File: config.mk
export PLATFORM = ihp-sg13g2
export DESIGN_NAME = iic_fifo_serializer
export DESIGN_NICKNAME = d
export VERILOG_FILES = /design/src/rtl/iic_fifo_serializer.sv
export SDC_FILE = /design/constraint.sdc
export NUM_CORES = 1
export LEC_CHECK = 0
export ABC_AREA = 0
export BUFFER_PORTS_ARGS = -buffer_cell sg13g2_buf_1
export CAP_MARGIN = 0
export CORE_ASPECT_RATIO = 1.2
export CORE_MARGIN = 25
export CORE_UTILIZATION = 40
export CTS_CLUSTER_DIAMETER = 150
export DETAILED_ROUTE_END_ITERATION = 16
export GPL_TIMING_DRIVEN = 1
export MAX_ROUTING_LAYER = Metal4
export SLEW_MARGIN = 5
export SYNTH_ARGS = -nofsm -noshare
export SYNTH_HDL_FRONTEND = slang
export SYNTH_SLANG_ARGS = --single-unit
File: constraint.sdc
create_clock -name clk_i -period 1.6 [get_ports clk_i]
set_input_delay 0.16 -clock clk_i [delete_from_list [all_inputs] [get_ports clk_i]]
set_output_delay 0.16 -clock clk_i [all_outputs]
set_load 0.02 [all_outputs]
File: src/rtl/iic_fifo_serializer.sv
// iic_fifo_serializer
// Pops 16-bit words from the head of a FIFO and shifts them out MSB-first on a
// 3-wire serial link (bit clock, data, frame sync). The bit rate comes from a
// programmable half-period divider that is latched at each word load.
//
// Ports:
//   clk_i           system clock, rising edge
//   rst_n_i         asynchronous active-low reset
//   en_i            streaming enable
//   div_i           bit-clock half-period in clk_i cycles, minus 1
//   fifo_outdata_i  FIFO head word, valid while fifo_empty_i=0
//   fifo_empty_i    FIFO empty flag
//   fifo_rd_o       one-cycle pulse advancing the FIFO read pointer
//   ser_clk_o       serial bit clock, idles low
//   ser_data_o      serial data, updated on ser_clk_o falling edges
//   ser_frame_o     high during the MSB bit period of every word
//   busy_o          a word is being shifted
//   underrun_o      sticky underrun flag, cleared by en_i=0
//
// State | Meaning
// ------+------------------------------------------------------------
// IDLE  | link quiet, waiting for en_i=1 with a non-empty FIFO
// SHIFT | a word is on the wire; the divider paces ser_clk_o toggles

module iic_fifo_serializer #(
    parameter int DIV_W = 8
) (
    input  logic             clk_i,
    input  logic             rst_n_i,
    input  logic             en_i,
    input  logic [DIV_W-1:0] div_i,
    input  logic [15:0]      fifo_outdata_i,
    input  logic             fifo_empty_i,
    output logic             fifo_rd_o,
    output logic             ser_clk_o,
    output logic             ser_data_o,
    output logic             ser_frame_o,
    output logic             busy_o,
    output logic             underrun_o
);

    typedef enum logic {
        ST_IDLE  = 1'b0,
        ST_SHIFT = 1'b1
    } state_t;

    state_t           state;
    logic [15:0]      shreg;
    logic [3:0]       bitcnt;
    logic [DIV_W-1:0] div_q;
    logic [DIV_W-1:0] divcnt;

    logic       load_ok;
    logic       div_tc;
    logic       word_end;
    logic       do_load;
    logic [3:0] bit_nxt;

    assign load_ok  = en_i & ~fifo_empty_i;
    assign div_tc   = (divcnt == div_q);
    // Last falling toggle of the word: the LSB period is over.
    assign word_end = (state == ST_SHIFT) && div_tc && ser_clk_o && (bitcnt == 4'd0);
    // A load happens from IDLE or directly at the end of a word, so that
    // back-to-back words stream with no idle bit clock in between.
    assign do_load  = load_ok && ((state == ST_IDLE) || word_end);
    assign bit_nxt  = bitcnt - 4'd1;

    always_ff @(posedge clk_i or negedge rst_n_i) begin
        if (!rst_n_i) begin
            state       <= ST_IDLE;
            shreg       <= '0;
            bitcnt      <= '0;
            div_q       <= '0;
            divcnt      <= '0;
            fifo_rd_o   <= 1'b0;
            ser_clk_o   <= 1'b0;
            ser_data_o  <= 1'b0;
            ser_frame_o <= 1'b0;
            busy_o      <= 1'b0;
            underrun_o  <= 1'b0;
        end else begin
            fifo_rd_o <= 1'b0;
            if (!en_i) begin
                underrun_o <= 1'b0;
            end

            if (do_load) begin
                shreg       <= fifo_outdata_i;
                div_q       <= div_i;
                fifo_rd_o   <= 1'b1;
                ser_data_o  <= fifo_outdata_i[15];
                ser_frame_o <= 1'b1;
                ser_clk_o   <= 1'b0;
                bitcnt      <= 4'd15;
                divcnt      <= '0;
                busy_o      <= 1'b1;
                state       <= ST_SHIFT;
            end else begin
                case (state)
                    ST_IDLE: begin
                        ser_clk_o   <= 1'b0;
                        ser_data_o  <= 1'b0;
                        ser_frame_o <= 1'b0;
                        busy_o      <= 1'b0;
                    end
                    ST_SHIFT: begin
                        if (!div_tc) begin
                            divcnt <= divcnt + DIV_W'(1);
                        end else begin
                            divcnt    <= '0;
                            ser_clk_o <= ~ser_clk_o;
                            if (ser_clk_o) begin
                                if (bitcnt != 4'd0) begin
                                    bitcnt      <= bit_nxt;
                                    ser_data_o  <= shreg[bit_nxt];
                                    ser_frame_o <= 1'b0;
                                end else begin
                                    // Word finished and no next word taken.
                                    state       <= ST_IDLE;
                                    busy_o      <= 1'b0;
                                    ser_data_o  <= 1'b0;
                                    ser_frame_o <= 1'b0;
                                    if (en_i) begin
                                        underrun_o <= 1'b1;
                                    end
                                end
                            end
                        end
                    end
                    default: begin
                        state <= ST_IDLE;
                    end
                endcase
            end
        end
    end

endmodule

File: ihp-sg13g2_excerpts/config.mk
# From ihp-sg13g2/config.mk (excerpt)
# The design's config.mk overrides what is set with ?=.
export DONT_USE_CELLS += \
sg13g2_lgcp_1 \
sg13g2_sighold \
sg13g2_slgcp_1 \
sg13g2_dfrbp_2
export MIN_ROUTING_LAYER    ?= Metal2
export MAX_ROUTING_LAYER    ?= Metal5
File: ihp-sg13g2_excerpts/tech.lef
# From ihp-sg13g2/lef/sg13g2_tech.lef (excerpt)
LAYER Metal2
  TYPE ROUTING ;
  DIRECTION VERTICAL ;
  PITCH 0.48 ;
  WIDTH 0.20 ;
END Metal2
LAYER Metal3
  TYPE ROUTING ;
  DIRECTION HORIZONTAL ;
  PITCH 0.42 ;
  WIDTH 0.20 ;
END Metal3
LAYER Metal4
  TYPE ROUTING ;
  DIRECTION VERTICAL ;
  PITCH 0.48 ;
  WIDTH 0.20 ;
END Metal4
LAYER Metal5
  TYPE ROUTING ;
  DIRECTION HORIZONTAL ;
  PITCH 0.42 ;
  WIDTH 0.20 ;
END Metal5
# From ihp-sg13g2/lef/sg13g2_stdcell.lef (excerpt)
SITE CoreSite
  CLASS CORE ;
  SIZE 0.48 BY 3.78 ;
END CoreSite
File: ihp-sg13g2_excerpts/setRC.tcl
# From ihp-sg13g2/setRC.tcl (excerpt)
# Resistance in kohm and capacitance in pF, per um of wire. Final timing uses extracted values instead.
set_layer_rc -layer Metal2 -resistance 2.53519E-03 -capacitance 1.69121E-04
set_layer_rc -layer Metal3 -resistance 1.54329E-03 -capacitance 1.82832E-04
set_layer_rc -layer Metal4 -resistance 6.31424E-04 -capacitance 1.66454E-04
set_layer_rc -layer Metal5 -resistance 6.84051E-04 -capacitance 8.57431E-05
set_wire_rc -signal -resistance 2.07259E-03 -capacitance 1.73072E-04
set_wire_rc -clock -resistance 2.48603E-03 -capacitance 1.44812E-04
File: ihp-sg13g2_excerpts/cells.lib
/* An excerpt, not the whole library; the values are those that the flow read. It holds, for a
   selection of cell families, the type with the most total area after synthesis of the first run.
   Some cells of the worst setup path after layout of the first run are included. Some of that
   path's arcs have their delay table, with only the index points near the path's slews and loads.
   Where several tables fit an arc's edges, the slowest sets its delay; tables that set no delay on
   this path are left out. Further tables are examples, with their first few index points only.
   Other cells, attributes and tables are omitted. */
/* ihp-sg13g2/lib/sg13g2_stdcell_typ_1p20V_25C.lib */
library (sg13g2_stdcell_typ_1p20V_25C) {
  delay_model : table_lookup;
  capacitive_load_unit (1,pf);
  leakage_power_unit : "1pW";
  time_unit : "1ns";
  voltage_unit : "1V";
  input_threshold_pct_fall : 50;
  input_threshold_pct_rise : 50;
  nom_temperature : 25;
  nom_voltage : 1.2;
  output_threshold_pct_fall : 50;
  output_threshold_pct_rise : 50;
  slew_lower_threshold_pct_fall : 20;
  slew_lower_threshold_pct_rise : 20;
  slew_upper_threshold_pct_fall : 80;
  slew_upper_threshold_pct_rise : 80;
  operating_conditions (sg13g2_stdcell_typ_1p20V_25C) {
    process : 1;
    temperature : 25;
    voltage : 1.2;
  }
  lu_table_template (TIMING_DELAY_7x7ds1) {
    variable_1 : input_net_transition;
    variable_2 : total_output_net_capacitance;
  }
  power_lut_template (passive_POWER_7x1ds1) {
    variable_1 : input_transition_time;
  }
  cell (sg13g2_buf_2) {
    area : 9.072;
    pin (X) {
      direction : "output";
      function : "A";
      timing () {
        related_pin : "A";
        timing_sense : positive_unate;
        timing_type : combinational;
        cell_rise (TIMING_DELAY_7x7ds1) {
          index_1 ("0.0966, 0.174, 0.3294");
          index_2 ("0.001, 0.0468");
          values ( \
            "0.0935084, 0.164723", \
            "0.117733, 0.190429", \
            "0.152792, 0.229717" \
          );
        }
      }
    }
    pin (A) {
      direction : "input";
      capacitance : 0.00261926;
    }
  }
  cell (sg13g2_dfrbpq_1) {
    area : 48.9888;
    cell_leakage_power : 510.516;
    pin (Q) {
      direction : "output";
      function : "IQ";
      timing () {
        related_pin : "CLK";
        timing_sense : non_unate;
        timing_type : rising_edge;
        cell_fall (TIMING_DELAY_7x7ds1) {
          index_1 ("0.0186, 0.0966");
          index_2 ("0.001, 0.0234, 0.039");
          values ( \
            "0.154285, 0.209118, 0.243731", \
            "0.191894, 0.246853, 0.281603" \
          );
        }
      }
    }
    pin (CLK) {
      direction : "input";
      capacitance : 0.00276968;
      internal_power () {
        rise_power (passive_POWER_7x1ds1) {
          index_1 ("0.0186, 0.0966, 0.174");
          values ( \
            "0.0110468, 0.0106605, 0.0106869" \
          );
        }
      }
    }
    pin (D) {
      direction : "input";
      capacitance : 0.00141962;
    }
    pin (RESET_B) {
      direction : "input";
      capacitance : 0.00508666;
    }
    ff (IQ,IQN) {
      clear : "RESET_B'";
      clocked_on : "CLK";
      next_state : "D";
    }
  }
  cell (sg13g2_mux2_1) {
    area : 18.144;
    cell_leakage_power : 246.339;
    pin (X) {
      direction : "output";
      function : "(!S*A0)+(S*A1)";
    }
    pin (A0) {
      direction : "input";
      capacitance : 0.00278055;
    }
    pin (A1) {
      direction : "input";
      capacitance : 0.00288461;
    }
    pin (S) {
      direction : "input";
      capacitance : 0.00505031;
    }
  }
  cell (sg13g2_mux2_2) {
    area : 19.9584;
    pin (X) {
      direction : "output";
      function : "(!S*A0)+(S*A1)";
      timing () {
        related_pin : "S";
        timing_sense : negative_unate;
        timing_type : combinational;
        when : "(A0 * !A1)";
        cell_fall (TIMING_DELAY_7x7ds1) {
          index_1 ("0.0966, 0.174, 0.3294");
          index_2 ("0.001, 0.0468, 0.078");
          values ( \
            "0.193317, 0.272163, 0.310003", \
            "0.214624, 0.293276, 0.331283", \
            "0.245266, 0.323874, 0.36169" \
          );
        }
      }
    }
    pin (A0) {
      direction : "input";
      capacitance : 0.00277208;
    }
    pin (A1) {
      direction : "input";
      capacitance : 0.00287527;
    }
    pin (S) {
      direction : "input";
      capacitance : 0.00504218;
    }
  }
  cell (sg13g2_nand4_1) {
    area : 10.8864;
    pin (Y) {
      direction : "output";
      function : "!(A*B*C*D)";
      timing () {
        related_pin : "C";
        timing_sense : negative_unate;
        timing_type : combinational;
        cell_fall (TIMING_DELAY_7x7ds1) {
          index_1 ("0.0966, 0.174, 0.3294");
          index_2 ("0.001, 0.0234");
          values ( \
            "0.10484, 0.287102", \
            "0.122763, 0.31317", \
            "0.149237, 0.359991" \
          );
        }
      }
    }
    pin (A) {
      direction : "input";
      capacitance : 0.00287103;
    }
    pin (B) {
      direction : "input";
      capacitance : 0.00301034;
    }
    pin (C) {
      direction : "input";
      capacitance : 0.00302907;
    }
    pin (D) {
      direction : "input";
      capacitance : 0.00299934;
    }
  }
  cell (sg13g2_nor4_2) {
    area : 21.7728;
    pin (Y) {
      direction : "output";
      function : "!(A+B+C+D)";
      timing () {
        related_pin : "A";
        timing_sense : negative_unate;
        timing_type : combinational;
        cell_rise (TIMING_DELAY_7x7ds1) {
          index_1 ("0.0186, 0.0966, 0.174");
          index_2 ("0.001, 0.0468, 0.078");
          values ( \
            "0.111204, 0.386114, 0.570494", \
            "0.13666, 0.41212, 0.597162", \
            "0.153314, 0.431654, 0.616906" \
          );
        }
      }
    }
    pin (A) {
      direction : "input";
      capacitance : 0.00575888;
    }
    pin (B) {
      direction : "input";
      capacitance : 0.00571716;
    }
    pin (C) {
      direction : "input";
      capacitance : 0.00567206;
    }
    pin (D) {
      direction : "input";
      capacitance : 0.00553397;
    }
  }
  cell (sg13g2_xor2_1) {
    area : 14.5152;
    cell_leakage_power : 184.817;
    pin (X) {
      direction : "output";
      function : "(A^B)";
      timing () {
        related_pin : "A";
        timing_sense : positive_unate;
        timing_type : combinational;
        when : "!B";
        cell_fall (TIMING_DELAY_7x7ds1) {
          index_1 ("0.0186, 0.0966");
          index_2 ("0.001, 0.0234");
          values ( \
            "0.0876569, 0.14919", \
            "0.116582, 0.179129" \
          );
        }
      }
    }
    pin (A) {
      direction : "input";
      capacitance : 0.00574527;
    }
    pin (B) {
      direction : "input";
      capacitance : 0.00513561;
    }
  }
}
# == Use of the excerpt's cells after synthesis of the first run ==
# synth_cell_usage
lib_cell,count,total_area_um2
dfrbpq_1,42,2057.5
mux2_1,21,381.0
xor2_1,13,188.7
mux2_2,6,119.8
nor4_2,3,65.3
nand4_1,3,32.7
buf_2,1,9.1
other types (23),82,885.2
total,171,3739.2

# == Cell delays on the worst setup path of the routed design of the first run ==
# Extracted parasitics: loads include the wires, and delays are computed at the effective capacitance, not at the whole load.
# layout_path_start
path_kind,reg-to-reg
launch_clock_arrival_ns,0.2322
# layout_path_arcs
lib_cell,arc,edge_in_out,input_wire_delay_ns,input_slew_ns,fanout,load_pF,cell_delay_ns,out_arrival_ns
dfrbpq_1,CLK->Q,rise->fall,0.0000,0.0462,4,0.0201,0.2143,0.4465
xor2_1,A->X,fall->fall,0.0002,0.0695,1,0.0078,0.1253,0.5721
nor4_2,A->Y,fall->rise,0.0001,0.0686,3,0.0168,0.2222,0.7944
nand4_1,C->Y,rise->fall,0.0004,0.1957,2,0.0100,0.2045,0.9993
a21oi_2,A2->Y,fall->rise,0.0001,0.1531,5,0.0253,0.1691,1.1684
buf_2,A->X,rise->rise,0.0006,0.1378,8,0.0439,0.1734,1.3424
mux2_2,S->X,rise->fall,0.0004,0.0995,1,0.0022,0.1962,1.5390
# layout_path_end
arrival_ns,1.5390
required_ns,1.7159
setup_slack_ns,0.1769

==> results of run 1 <==
[cells in the final DEF, fill, tap and decap left out]
cell	Yosys	routed
mux4_1	2	2
buf_2	1	4
mux2_1	21	21
buf_1	2	46
a21oi_2	1	1
nor4_1	1	1
nor3_1	4	4
nand3_1	6	6
a21o_1	2	2
nor2_1	9	9
nand2_1	8	8
and2_1	3	3
dfrbpq_1	42	42
nor2b_1	4	4
inv_1	9	15
xnor2_1	3	3
xor2_1	13	13
and4_1	1	1
a21oi_1	4	4
buf_4	0	9
o21ai_1	8	8
and3_1	1	1
nand4_1	3	3
a22oi_1	7	7
nor4_2	3	3
nand2b_1	2	2
or3_1	1	1
mux2_2	6	6
nor3_2	1	1
[flip-flops by register name (all words and copies together), names as in the netlist]
name         flops
state            1
ser_frame_o      1
bitcnt           4
fifo_rd_o        1
shreg           15
div_q            8
divcnt           8
ser_clk_o        1
underrun_o       1
busy_o           1
ser_data_o       1
[stage by stage]
stage | utilization [%] | worst slack [ns] | instances | power, mW | hold slack, ns
after floorplan | - | 0.348 | 171 | 2.05 | 0.245
after global placement | 44.5 | 0.131 | 215 | 2.17 | 0.275
after detailed placement | 44.5 | 0.0949 | 215 | 2.18 | 0.288
after CTS | 46.3 | 0.0769 | 230 | 2.63 | 0.0925
after global routing | 46.4 | 0.0246 | 230 | 2.74 | 0.0836
final | 46.4 | 0.177 | 230 | 2.61 | 0.0985
[layout make-up]
| class | count | area, sq um | share of cell area (%) |
|---|---|---|---|
| multi-input cells | 114 | 1500 | 36.2 |
| clock inverters | 6 | 32.7 | 0.790 |
| flip-flops and latches | 42 | 2060 | 49.8 |
| repair buffers | 50 | 370 | 8.95 |
| inverters | 9 | 49.0 | 1.18 |
| clock buffers | 9 | 131 | 3.16 |
[per-layer routing]
layer	track usage, %	up-vias	wire length [um]
Metal5	-	-	0
Metal1	-	751	-
Metal4	0.0213	0	120
Metal2	10.4	619	3140
Metal3	6.49	18	2750
[power groups by stage]
| stage | Clock [mW] | Combinational [mW] | Sequential (mW) |
|---|---|---|---|
| after floorplan | 0 | 0.323 | 1.72 |
| after global placement | 0 | 0.437 | 1.73 |
| after detailed placement | 0 | 0.442 | 1.74 |
| after CTS | 0.464 | 0.447 | 1.72 |
| after global routing | 0.518 | 0.491 | 1.73 |
| final | 0.451 | 0.443 | 1.72 |
[logic make-up (layout without fill, tap and decap cells)]
| group | count (synthesis) | count (layout) | share of synthesized area, % |
|---|---|---|---|
| AO/OA/AOI/OAI | 22 | 22 | 6.01 |
| XOR/XNOR | 16 | 16 | 6.21 |
| buffers and inverters | 15 | 74 | 5.00 |
| flip-flops | 42 | 42 | 55.0 |
| multiplexers | 29 | 29 | 15.4 |
| AND/OR/NAND/NOR | 47 | 47 | 12.3 |
[critical path: cells and delay by family (launching register included)]
kind	cells	cell delay (ns)
compound gates	1	0.17
xor+xnor	1	0.13
buf+inv	1	0.17
flops	1	0.21
mux	1	0.20
simple gates	2	0.42
[worst min path at each step]
stage                 startpoint         end
6_report                    en_i  underrun_o
5_1_grt        fifo_outdata_i[2]    shreg[2]
4_1_cts                     en_i  underrun_o
3_5_place_dp          ser_data_o  ser_data_o
3_3_place_gp          ser_data_o  ser_data_o
2_1_floorplan               en_i  underrun_o
==> key figures, run 1 <==
Die
  – Core Rows: 27
  – Chip Width: 138 um
  – Full die area: about 0.022 sq mm
  – Total I/O pin count: 34
  – Die height: around 160 um
  – Tap cells: 0
  – Initial core utilization: 41.9%
  – Core area: 0.00892 sq mm

Logic synthesis
  – Synth Register Bits: 42
  – Synth unique cells: 30
  – Mapped Nets: a little under 200
  – Cells after Synth: 171
  – Synth top area share: 55.0%
  – YS warnings: 1
  – Top cell type by total area after synthesis: dfrbpq_1
  – Register area share after synthesis: between 50% and 60%
  – Commonest cells in the netlist: dfrbpq_1, mux2_1, xor2_1, inv_1, nor2_1
  – Mean Syn Cell Area: 21.9 sq um
  – Count leader, synth: dfrbpq_1
  – Commonest register cell after synthesis: dfrbpq_1
  – Synth area leaders: dfrbpq_1, mux2_1, xor2_1
  – Post-Syn Area: about 0.0037 sq mm

Global routing
  – Largest net degree at the start of global routing: 9
  – First-pass GRT wire length: roughly 9500 um
  – Number of global-route vias before repair: about 1500
  – Overall routing resource usage: 5.72%
  – Remaining global-route overflow: 0
  – Initial antenna violation count: 0

CTS
  – Max clock buf depth: 2
  – Post-CTS Setup Bufs: 0
  – Clk Latency, worst-skew pair: 0.23 ns
  – CTS Buf Count: 9
  – CTS sink cnt: 42
  – Root buffer cell: buf_4
  – CTS resizes: 0
  – Worst-path clk slew: 0.05 ns
  – CTS tree: built
  – # hold bufs at CTS: 0
  – H-tree depth: 3

Power
  – Clk pwr share: 17.3%
  – Switching share of power: about a fifth
  – Sequential share of power: 65.8%
  – Comb power frac: 17.0%
  – Psw: 0.550 mW
  – Internal power: 2.06 mW
  – Peak supply drop: 0.00641 V
  – Leak pwr: 317 nW
  – Pwr/cell area: 632 mW/mm^2

Outcome
  – Status: finished, final reports clean

STA
  – Final Max Slew Viols: 0
  – Fmax: 703 MHz
  – RSZ-0062 raised after global routing: no
  – Pins over their fanout limit: 0
  – Setup tns final: 0 ns
  – Final Hold Fails: 0
  – Setup-failing EPs final: 0
  – Fin crit period: 1.42 ns
  – Slew margin rel.: between 90% and 100%
  – Worst Skew: 0.00558 ns
  – Worst Tran Pin Value: around 0.25 ns
  – Final worst-path cycle share: about nine tenths

Setup path
  – Crit. End Element: flop
  – Worst Setup Path Type: reg -> reg
  – Required time worst endpoint: 1.72 ns
  – End of the critical path: shreg[13]
  – Worst EP arrival: approximately 1.5 ns
  – Startpoint Class: flop
  – Critical path cell sequence: xor2_1 > nor4_2 > nand4_1 > a21oi_2 > buf_2 > mux2_2
  – Highest-delay cell along the critical path: nor4_2
  – R2r startpoint: divcnt[1]
  – Reg2Reg Depth: 6
  – Crit-path max FO: 8
  – R2r setup slk: 0.18 ns
  – R2r endpoint: shreg[13]
  – CP startpoint: divcnt[1]
  – Slowest stage delay, CP: around 0.22 ns

Hold path
  – Hold Crit Depth: 3
  – Worst min path class: in -> reg

Routing
  – Detailed Route Iter0 Violations: 47
  – Final ANT Viol Nets: 0
  – Wire per inst: 26.2 um
  – Vias after detailed routing: 1388
  – Residual DRC: 0
  – Detailed Route WL: 6020 um
  – Via density: 6.03
  – Pre-antenna DRT Iters: 4

Layout
  – Fin nets: 254
  – Design area: 0.00414 sq mm
  – Antenna Cells: 0
  – Share of cells above drive strength 1: 10.4%
  – P&R area growth vs syn: 10.6%
  – FILL cells: 522

Place
  – I/O Buffers: 33
  – Final RePlAce weighted congestion: 0.599
  – Post-place instance area: 0.00397 sq mm
  – Post-DP HPWL: 4750 um

Run
  – Maxcap violations: 0
(Power assumes the default switching activity.)
==> run 2: changes to the inputs <==
==> constraint.sdc (replaced) <==
create_clock -name clk_i -period 1.15 [get_ports clk_i]
set_input_delay 0.115 -clock clk_i [delete_from_list [all_inputs] [get_ports clk_i]]
set_output_delay 0.115 -clock clk_i [all_outputs]
set_load 0.02 [all_outputs]
==> key figures, run 2 (same netlist as run 1, synthesis figures left out) <==
Outcome
  – Status: finished, violations left
  – Failing checks: negative setup slack

Place
  – Post-Place Worst Slack: -0.150 ns
  – I/O Buffers: 33
  – Final RePlAce weighted congestion: 0.593
  – Post-DP HPWL: around 5200 um
  – Post-place instance area: around 0.0043 sq mm

STA
  – Worst Skew: 0.00807 ns
  – Pins over their fanout limit: 0
  – Fmax: 779 MHz
  – Final Max Slew Viols: 0
  – RSZ-0062 raised after global routing: yes
  – Fin crit period: 1.28 ns
  – Setup tns final: -2.88 ns
  – Final worst-path cycle share: 112%
  – Worst Tran Pin Value: ~0.24 ns
  – Final setup margin: -0.133 ns
  – Setup-failing EPs final: 31
  – Slew margin rel.: 90.3%
  – Final Hold Fails: 0

CTS
  – Clk Latency, worst-skew pair: ~0.23 ns
  – CTS sink cnt: 42
  – Root buffer cell: buf_4
  – Worst-path clk slew: 0.05 ns
  – CTS Buf Count: 9
  – Max clock buf depth: 2
  – # hold bufs at CTS: 0
  – H-tree depth: 3
  – CTS tree: built

Power
  – Psw: 0.800 mW
  – Leak pwr: 295 nW
  – Pwr/cell area: between 800 and 900 mW/mm^2
  – Tot Pwr: 3.77 mW
  – Sequential share of power: 62.0%
  – Clk pwr share: 17.0%
  – Peak supply drop: 0.00607 V
  – Internal power: 2.97 mW
  – Comb power frac: 21.0%
  – Switching share of power: a little over a fifth

Routing
  – Vias after detailed routing: roughly 1500
  – Wire per inst: 23.5 um
  – Via density: around 5.6
  – Pre-antenna DRT Iters: 4
  – Residual DRC: 0
  – Final ANT Viol Nets: 0
  – Detailed Route Iter0 Violations: 40
  – Detailed Route WL: 6320 um

Setup path
  – CP bufs+invs: 2
  – Highest-delay cell along the critical path: nand4_1
  – Reg2Reg Depth: 7
  – Crit. End Element: flop
  – Worst EP arrival: 1.40 ns
  – Startpoint Class: flop
  – Most common cell on crit path: buf_8
  – Crit path max-delay family: simple AND/OR/NAND/NOR gates
  – Critical path cell sequence: xor2_1 > nor4_2 > nand4_1 > a21oi_2 > buf_8 > buf_8 > mux2_2
  – Worst Setup Path Type: reg -> reg
  – Required time worst endpoint: 1.26 ns
  – R2r startpoint: div_q[2]
  – Slowest stage delay, CP: 0.20 ns
  – R2r endpoint: div_q[4]
  – R2r setup slk: -0.13 ns
  – Crit-path max FO: 8

Global routing
  – Largest net degree at the start of global routing: 9
  – Initial antenna violation count: 0
  – Overall routing resource usage: just under 6%
  – Number of global-route vias before repair: 1603
  – First-pass GRT wire length: 10100 um
  – Remaining global-route overflow: 0

Layout
  – Multi-input gate area: ~0.0015 sq mm
  – Most common cell after layout, fill and taps aside: buf_1
  – Fin nets: between 200 and 300
  – Antenna Cells: 0
  – FILL cells: 508
  – Register Area: 0.00207 sq mm
  – Share of cells above drive strength 1: between 10% and 20%
  – Design area: 0.00460 sq mm
  – Max reg flops: 15
  – P&R area growth vs syn: 23.0%
  – Top reg by flops: shreg
  – Largest registers: shreg: 15 flops, div_q: 8 flops, divcnt: 8 flops
  – Most frequent cells in the layout: buf_1, dfrbpq_1, mux2_1

Hold path
  – Hold EP: underrun_o
  – Worst min path class: in -> reg
  – Hold Crit Depth: 3
  – Min-delay src: en_i

Die
  – Tap cells: 0
  – Total I/O pin count: 34
  – Core area: 0.00892 sq mm
  – Die height: about 160 um
  – Full die area: 0.0216 sq mm
  – Initial core utilization: 41.9%
  – Chip Width: between 100 and 150 um
  – Core Rows: 27

Run
  – Maxcap violations: 0
==> run 2: changes by cell type in the layout (fill, tap and decap cells not counted), sizes merged <==
cell,before,now
buf,59,98
==> run 2: what timing repair did <==
item / in CTS / in global routing
pin swaps: 5 / 11
resized for setup: 6 / 16
gates cloned: 0 / 0
endpoints found under the setup margin: 31 / 39
setup buffers: 5 / 2
==> run 2: tightest hold or removal path, delay by kind of cell <==
family,cells,cell delay [ns]
compound gates,1,0.05
buf+inv,2,0.10
==> run 2: area by class of cell <==
type | count | area share (%)
Sequential cell | 42 | 44.9
Multi-Input combinational cell | 114 | 33.4
Timing Repair Buffer | 89 | 17.1
Clock buffer | 9 | 2.84
Inverter | 9 | 1.06
Clock inverter | 6 | 0.710
==> run 2: metrics by stage <==
stage               util (%)  cells  hold WS, ns
global placement        48.0    248        0.286
detailed placement      48.0    248        0.297
CTS                     50.5    267       0.0509
global route            51.6    269       0.0374
floorplan                  -    171        0.200
finish                  51.6    269       0.0572
==> run 2: how the worst max path moves through the flow <==
stage | start | end | slack, ns | cells after the start
2_1_floorplan | divcnt[2] | div_q[7] | -0.07 | 7
4_1_cts | divcnt[3] | shreg[7] | -0.15 | 7
3_5_place_dp | div_q[0] | ser_data_o | -0.15 | 8
5_1_grt | div_q[2] | div_q[4] | -0.21 | 7
6_report | div_q[2] | div_q[4] | -0.13 | 7
3_3_place_gp | div_q[2] | shreg[7] | -0.09 | 7
==> run 2: power by group through the flow <==
stage / combinational, mW / clock (mW) / sequential [mW]
6_report: 0.790 / 0.640 / 2.34
2_1_floorplan: 0.451 / 0 / 2.41
4_1_cts: 0.765 / 0.656 / 2.34
3_5_place_dp: 0.747 / 0 / 2.36
3_3_place_gp: 0.751 / 0 / 2.36
5_1_grt: 0.874 / 0.724 / 2.35
==> run 2: metal layers <==
layer,vias up,GRT usage (%),wire [um]
Metal1,830,-,-
Metal2,659,10.4,3390
Metal3,9,6.93,2850
Metal4,0,0.149,81
Metal5,-,-,0
==> run 3: changes to the inputs <==
--- a/config.mk
+++ b/config.mk
@@ -9,7 +9,6 @@
 export BUFFER_PORTS_ARGS = -buffer_cell sg13g2_buf_1
 export CAP_MARGIN = 0
 export CORE_ASPECT_RATIO = 1.2
-export CORE_MARGIN = 25
 export CORE_UTILIZATION = 40
 export CTS_CLUSTER_DIAMETER = 150
 export DETAILED_ROUTE_END_ITERATION = 16
==> key figures, run 3 (same netlist as run 1, synthesis figures left out) <==
STA
  – Final Max Slew Viols: 0
  – Worst Tran Pin Value: 0.239 ns
  – Fin crit period: 1.27 ns
  – Setup tns final: -2.75 ns
  – Final worst-path cycle share: 111%
  – Final setup margin: -0.124 ns
  – Setup-failing EPs final: 29
  – Worst Skew: 0.00365 ns
  – Worst hold slack: roughly 0.065 ns
  – Pins over their fanout limit: 0
  – Fmax: slightly below 800 MHz
  – RSZ-0062 raised after global routing: yes
  – Slew margin rel.: 90.5%
  – Final Hold Fails: 0

Setup path
  – CP bufs+invs: 2
  – Worst EP arrival: 1.38 ns
  – Crit-path max FO: 8
  – Worst Setup Path Type: reg -> reg
  – Slowest stage delay, CP: 0.19 ns
  – Required time worst endpoint: 1.26 ns
  – Crit path max-delay family: simple AND/OR/NAND/NOR gates
  – Critical path cell sequence: xor2_1 > nor4_2 > nand4_1 > a21oi_2 > buf_8 > buf_16 > mux2_2
  – Startpoint Class: flop
  – Highest-delay cell along the critical path: dfrbpq_2
  – Crit. End Element: flop

Layout
  – FILL cells: 511
  – Share of cells above drive strength 1: 15.6%
  – Fin nets: around 300
  – Top reg by flops: shreg
  – Most common cell after layout, fill and taps aside: buf_1
  – Max reg flops: 15
  – Largest registers: shreg: 15 flops, div_q: 8 flops, divcnt: 8 flops
  – P&R area growth vs syn: 24.8%
  – Most frequent cells in the layout: buf_1, dfrbpq_1, mux2_1
  – Antenna Cells: 0

Routing
  – WL Metal2: 3540 um
  – Detailed Route Iter0 Violations: 92
  – Pre-antenna DRT Iters: 4
  – Metal4 wire len: 141 um
  – Final ANT Viol Nets: 0
  – Via density: 5.54
  – Detailed Route WL: 6270 um
  – Vias after detailed routing: 1490
  – Wire per inst: 23.3 um
  – Residual DRC: 0
  – Metal3 WL: 2590 um

Die
  – Core Rows: 27
  – Tap cells: 0
  – Die height: about 140 um
  – Initial core utilization: 41.7%
  – Core area: 0.00896 sq mm
  – Full die area: roughly 0.017 sq mm
  – Total I/O pin count: 34
  – Chip Width: 123 um

CTS
  – CTS tree: built
  – H-tree depth: 3
  – Max clock buf depth: 2
  – Worst-path clk slew: about 0.04 ns
  – Clk Latency, worst-skew pair: 0.23 ns
  – CTS Buf Count: 9
  – Root buffer cell: buf_4
  – CTS sink cnt: 42

Power
  – Leak pwr: 297 nW
  – Tot Pwr: 3.75 mW
  – Internal power: ~3.0 mW
  – Pwr/cell area: 803 mW/mm^2
  – Switching share of power: 21.0%
  – Sequential share of power: 62.3%
  – Peak supply drop: 0.00655 V
  – Psw: 0.788 mW
  – Comb power frac: 21.0%
  – Clk pwr share: 16.7%

Global routing
  – Overall routing resource usage: just over 7%
  – Remaining global-route overflow: 0
  – Number of global-route vias before repair: ~1600
  – First-pass GRT wire length: between 9000 and 10000 um
  – Initial antenna violation count: 0
  – Largest net degree at the start of global routing: 9

Outcome
  – Status: finished, violations left
  – Failing checks: negative setup slack

Place
  – Final RePlAce weighted congestion: approximately 0.62
  – Post-DP HPWL: approximately 4700 um
  – I/O Buffers: 33

Hold path
  – Worst min path class: in -> reg

Run
  – Maxcap violations: 0
==> run 3: cell count changes in the layout (fill, tap and decap cells not counted), moves of 2 or more <==
cell,previous run,this run
a21oi_1,4,2
buf_2,5,3
nor2_1,4,9
nor2_2,5,0
buf_16,1,3
buf_8,4,6
nand2_2,4,1
buf_4,13,11
a21oi_2,1,3
nand2_1,4,7
==> run 3: final timing paths <==
kind	startpoint	endpoint	slack, ns	cells past startpoint
max reg2reg	div_q[0]	shreg[0]	-0.12	7
min	en_i	underrun_o	0.06	3
min in group asynchronous	rst_n_i	shreg[12]	0.17	1
min reg2reg	ser_data_o	ser_data_o	0.30	2
max in group asynchronous	rst_n_i	div_q[3]	0.68	2
max	div_q[0]	shreg[0]	-0.12	7
==> run 3: repair_timing <==
item / in CTS / in global routing
setup buffers: 4 / 1
cloned: 0 / 0
setup endpoints to repair: 27 / 39
hold buffers: 0 / 0
resized for setup: 9 / 9
pin swaps: 4 / 4
==> run 3: power by group through the flow <==
stage               sequential [mW]  combinational (mW)  clock [mW]
floorplan                      2.41               0.451           0
global placement               2.36               0.754           0
detailed placement             2.37               0.758           0
CTS                            2.34               0.779       0.649
global route                   2.35               0.882       0.699
finish                         2.34               0.788       0.627
==> run 3: metrics by stage <==
step | std cells | setup slack, ns | utilization [%] | instance area (sq um)
after floorplan | 171 | -0.0685 | - | 3740
after global placement | 249 | -0.0913 | 48.1 | 4310
after detailed placement | 249 | -0.0908 | 48.1 | 4310
after CTS | 268 | -0.0984 | 51.3 | 4600
after global routing | 269 | -0.220 | 52.1 | 4670
final | 269 | -0.124 | 52.1 | 4670
==> run 3: metal layers <==
layer / GRT usage (%) / share of wire, % / up-vias
Metal1: - / - / 830
Metal2: 13.5 / 56 / 631
Metal3: 7.65 / 41 / 29
Metal4: 0.275 / 2.2 / 0
Metal5: - / 0 / -
==> run 3: worst min-delay path, cell delays in order <==
cell and delay (ns):
buf_1 0.07, o21ai_1 0.05, inv_1 0.03
==> run 3: final cells by class <==
class / count / area (sq um) / share of cell area [%]
sequential: 42 / 2060 / 44.2
clock buffer: 9 / 131 / 2.80
clock inverter: 6 / 32.7 / 0.700
inverter: 9 / 49.0 / 1.05
multi-input combinational: 114 / 1510 / 32.4
timing repair buffer: 89 / 878 / 18.8
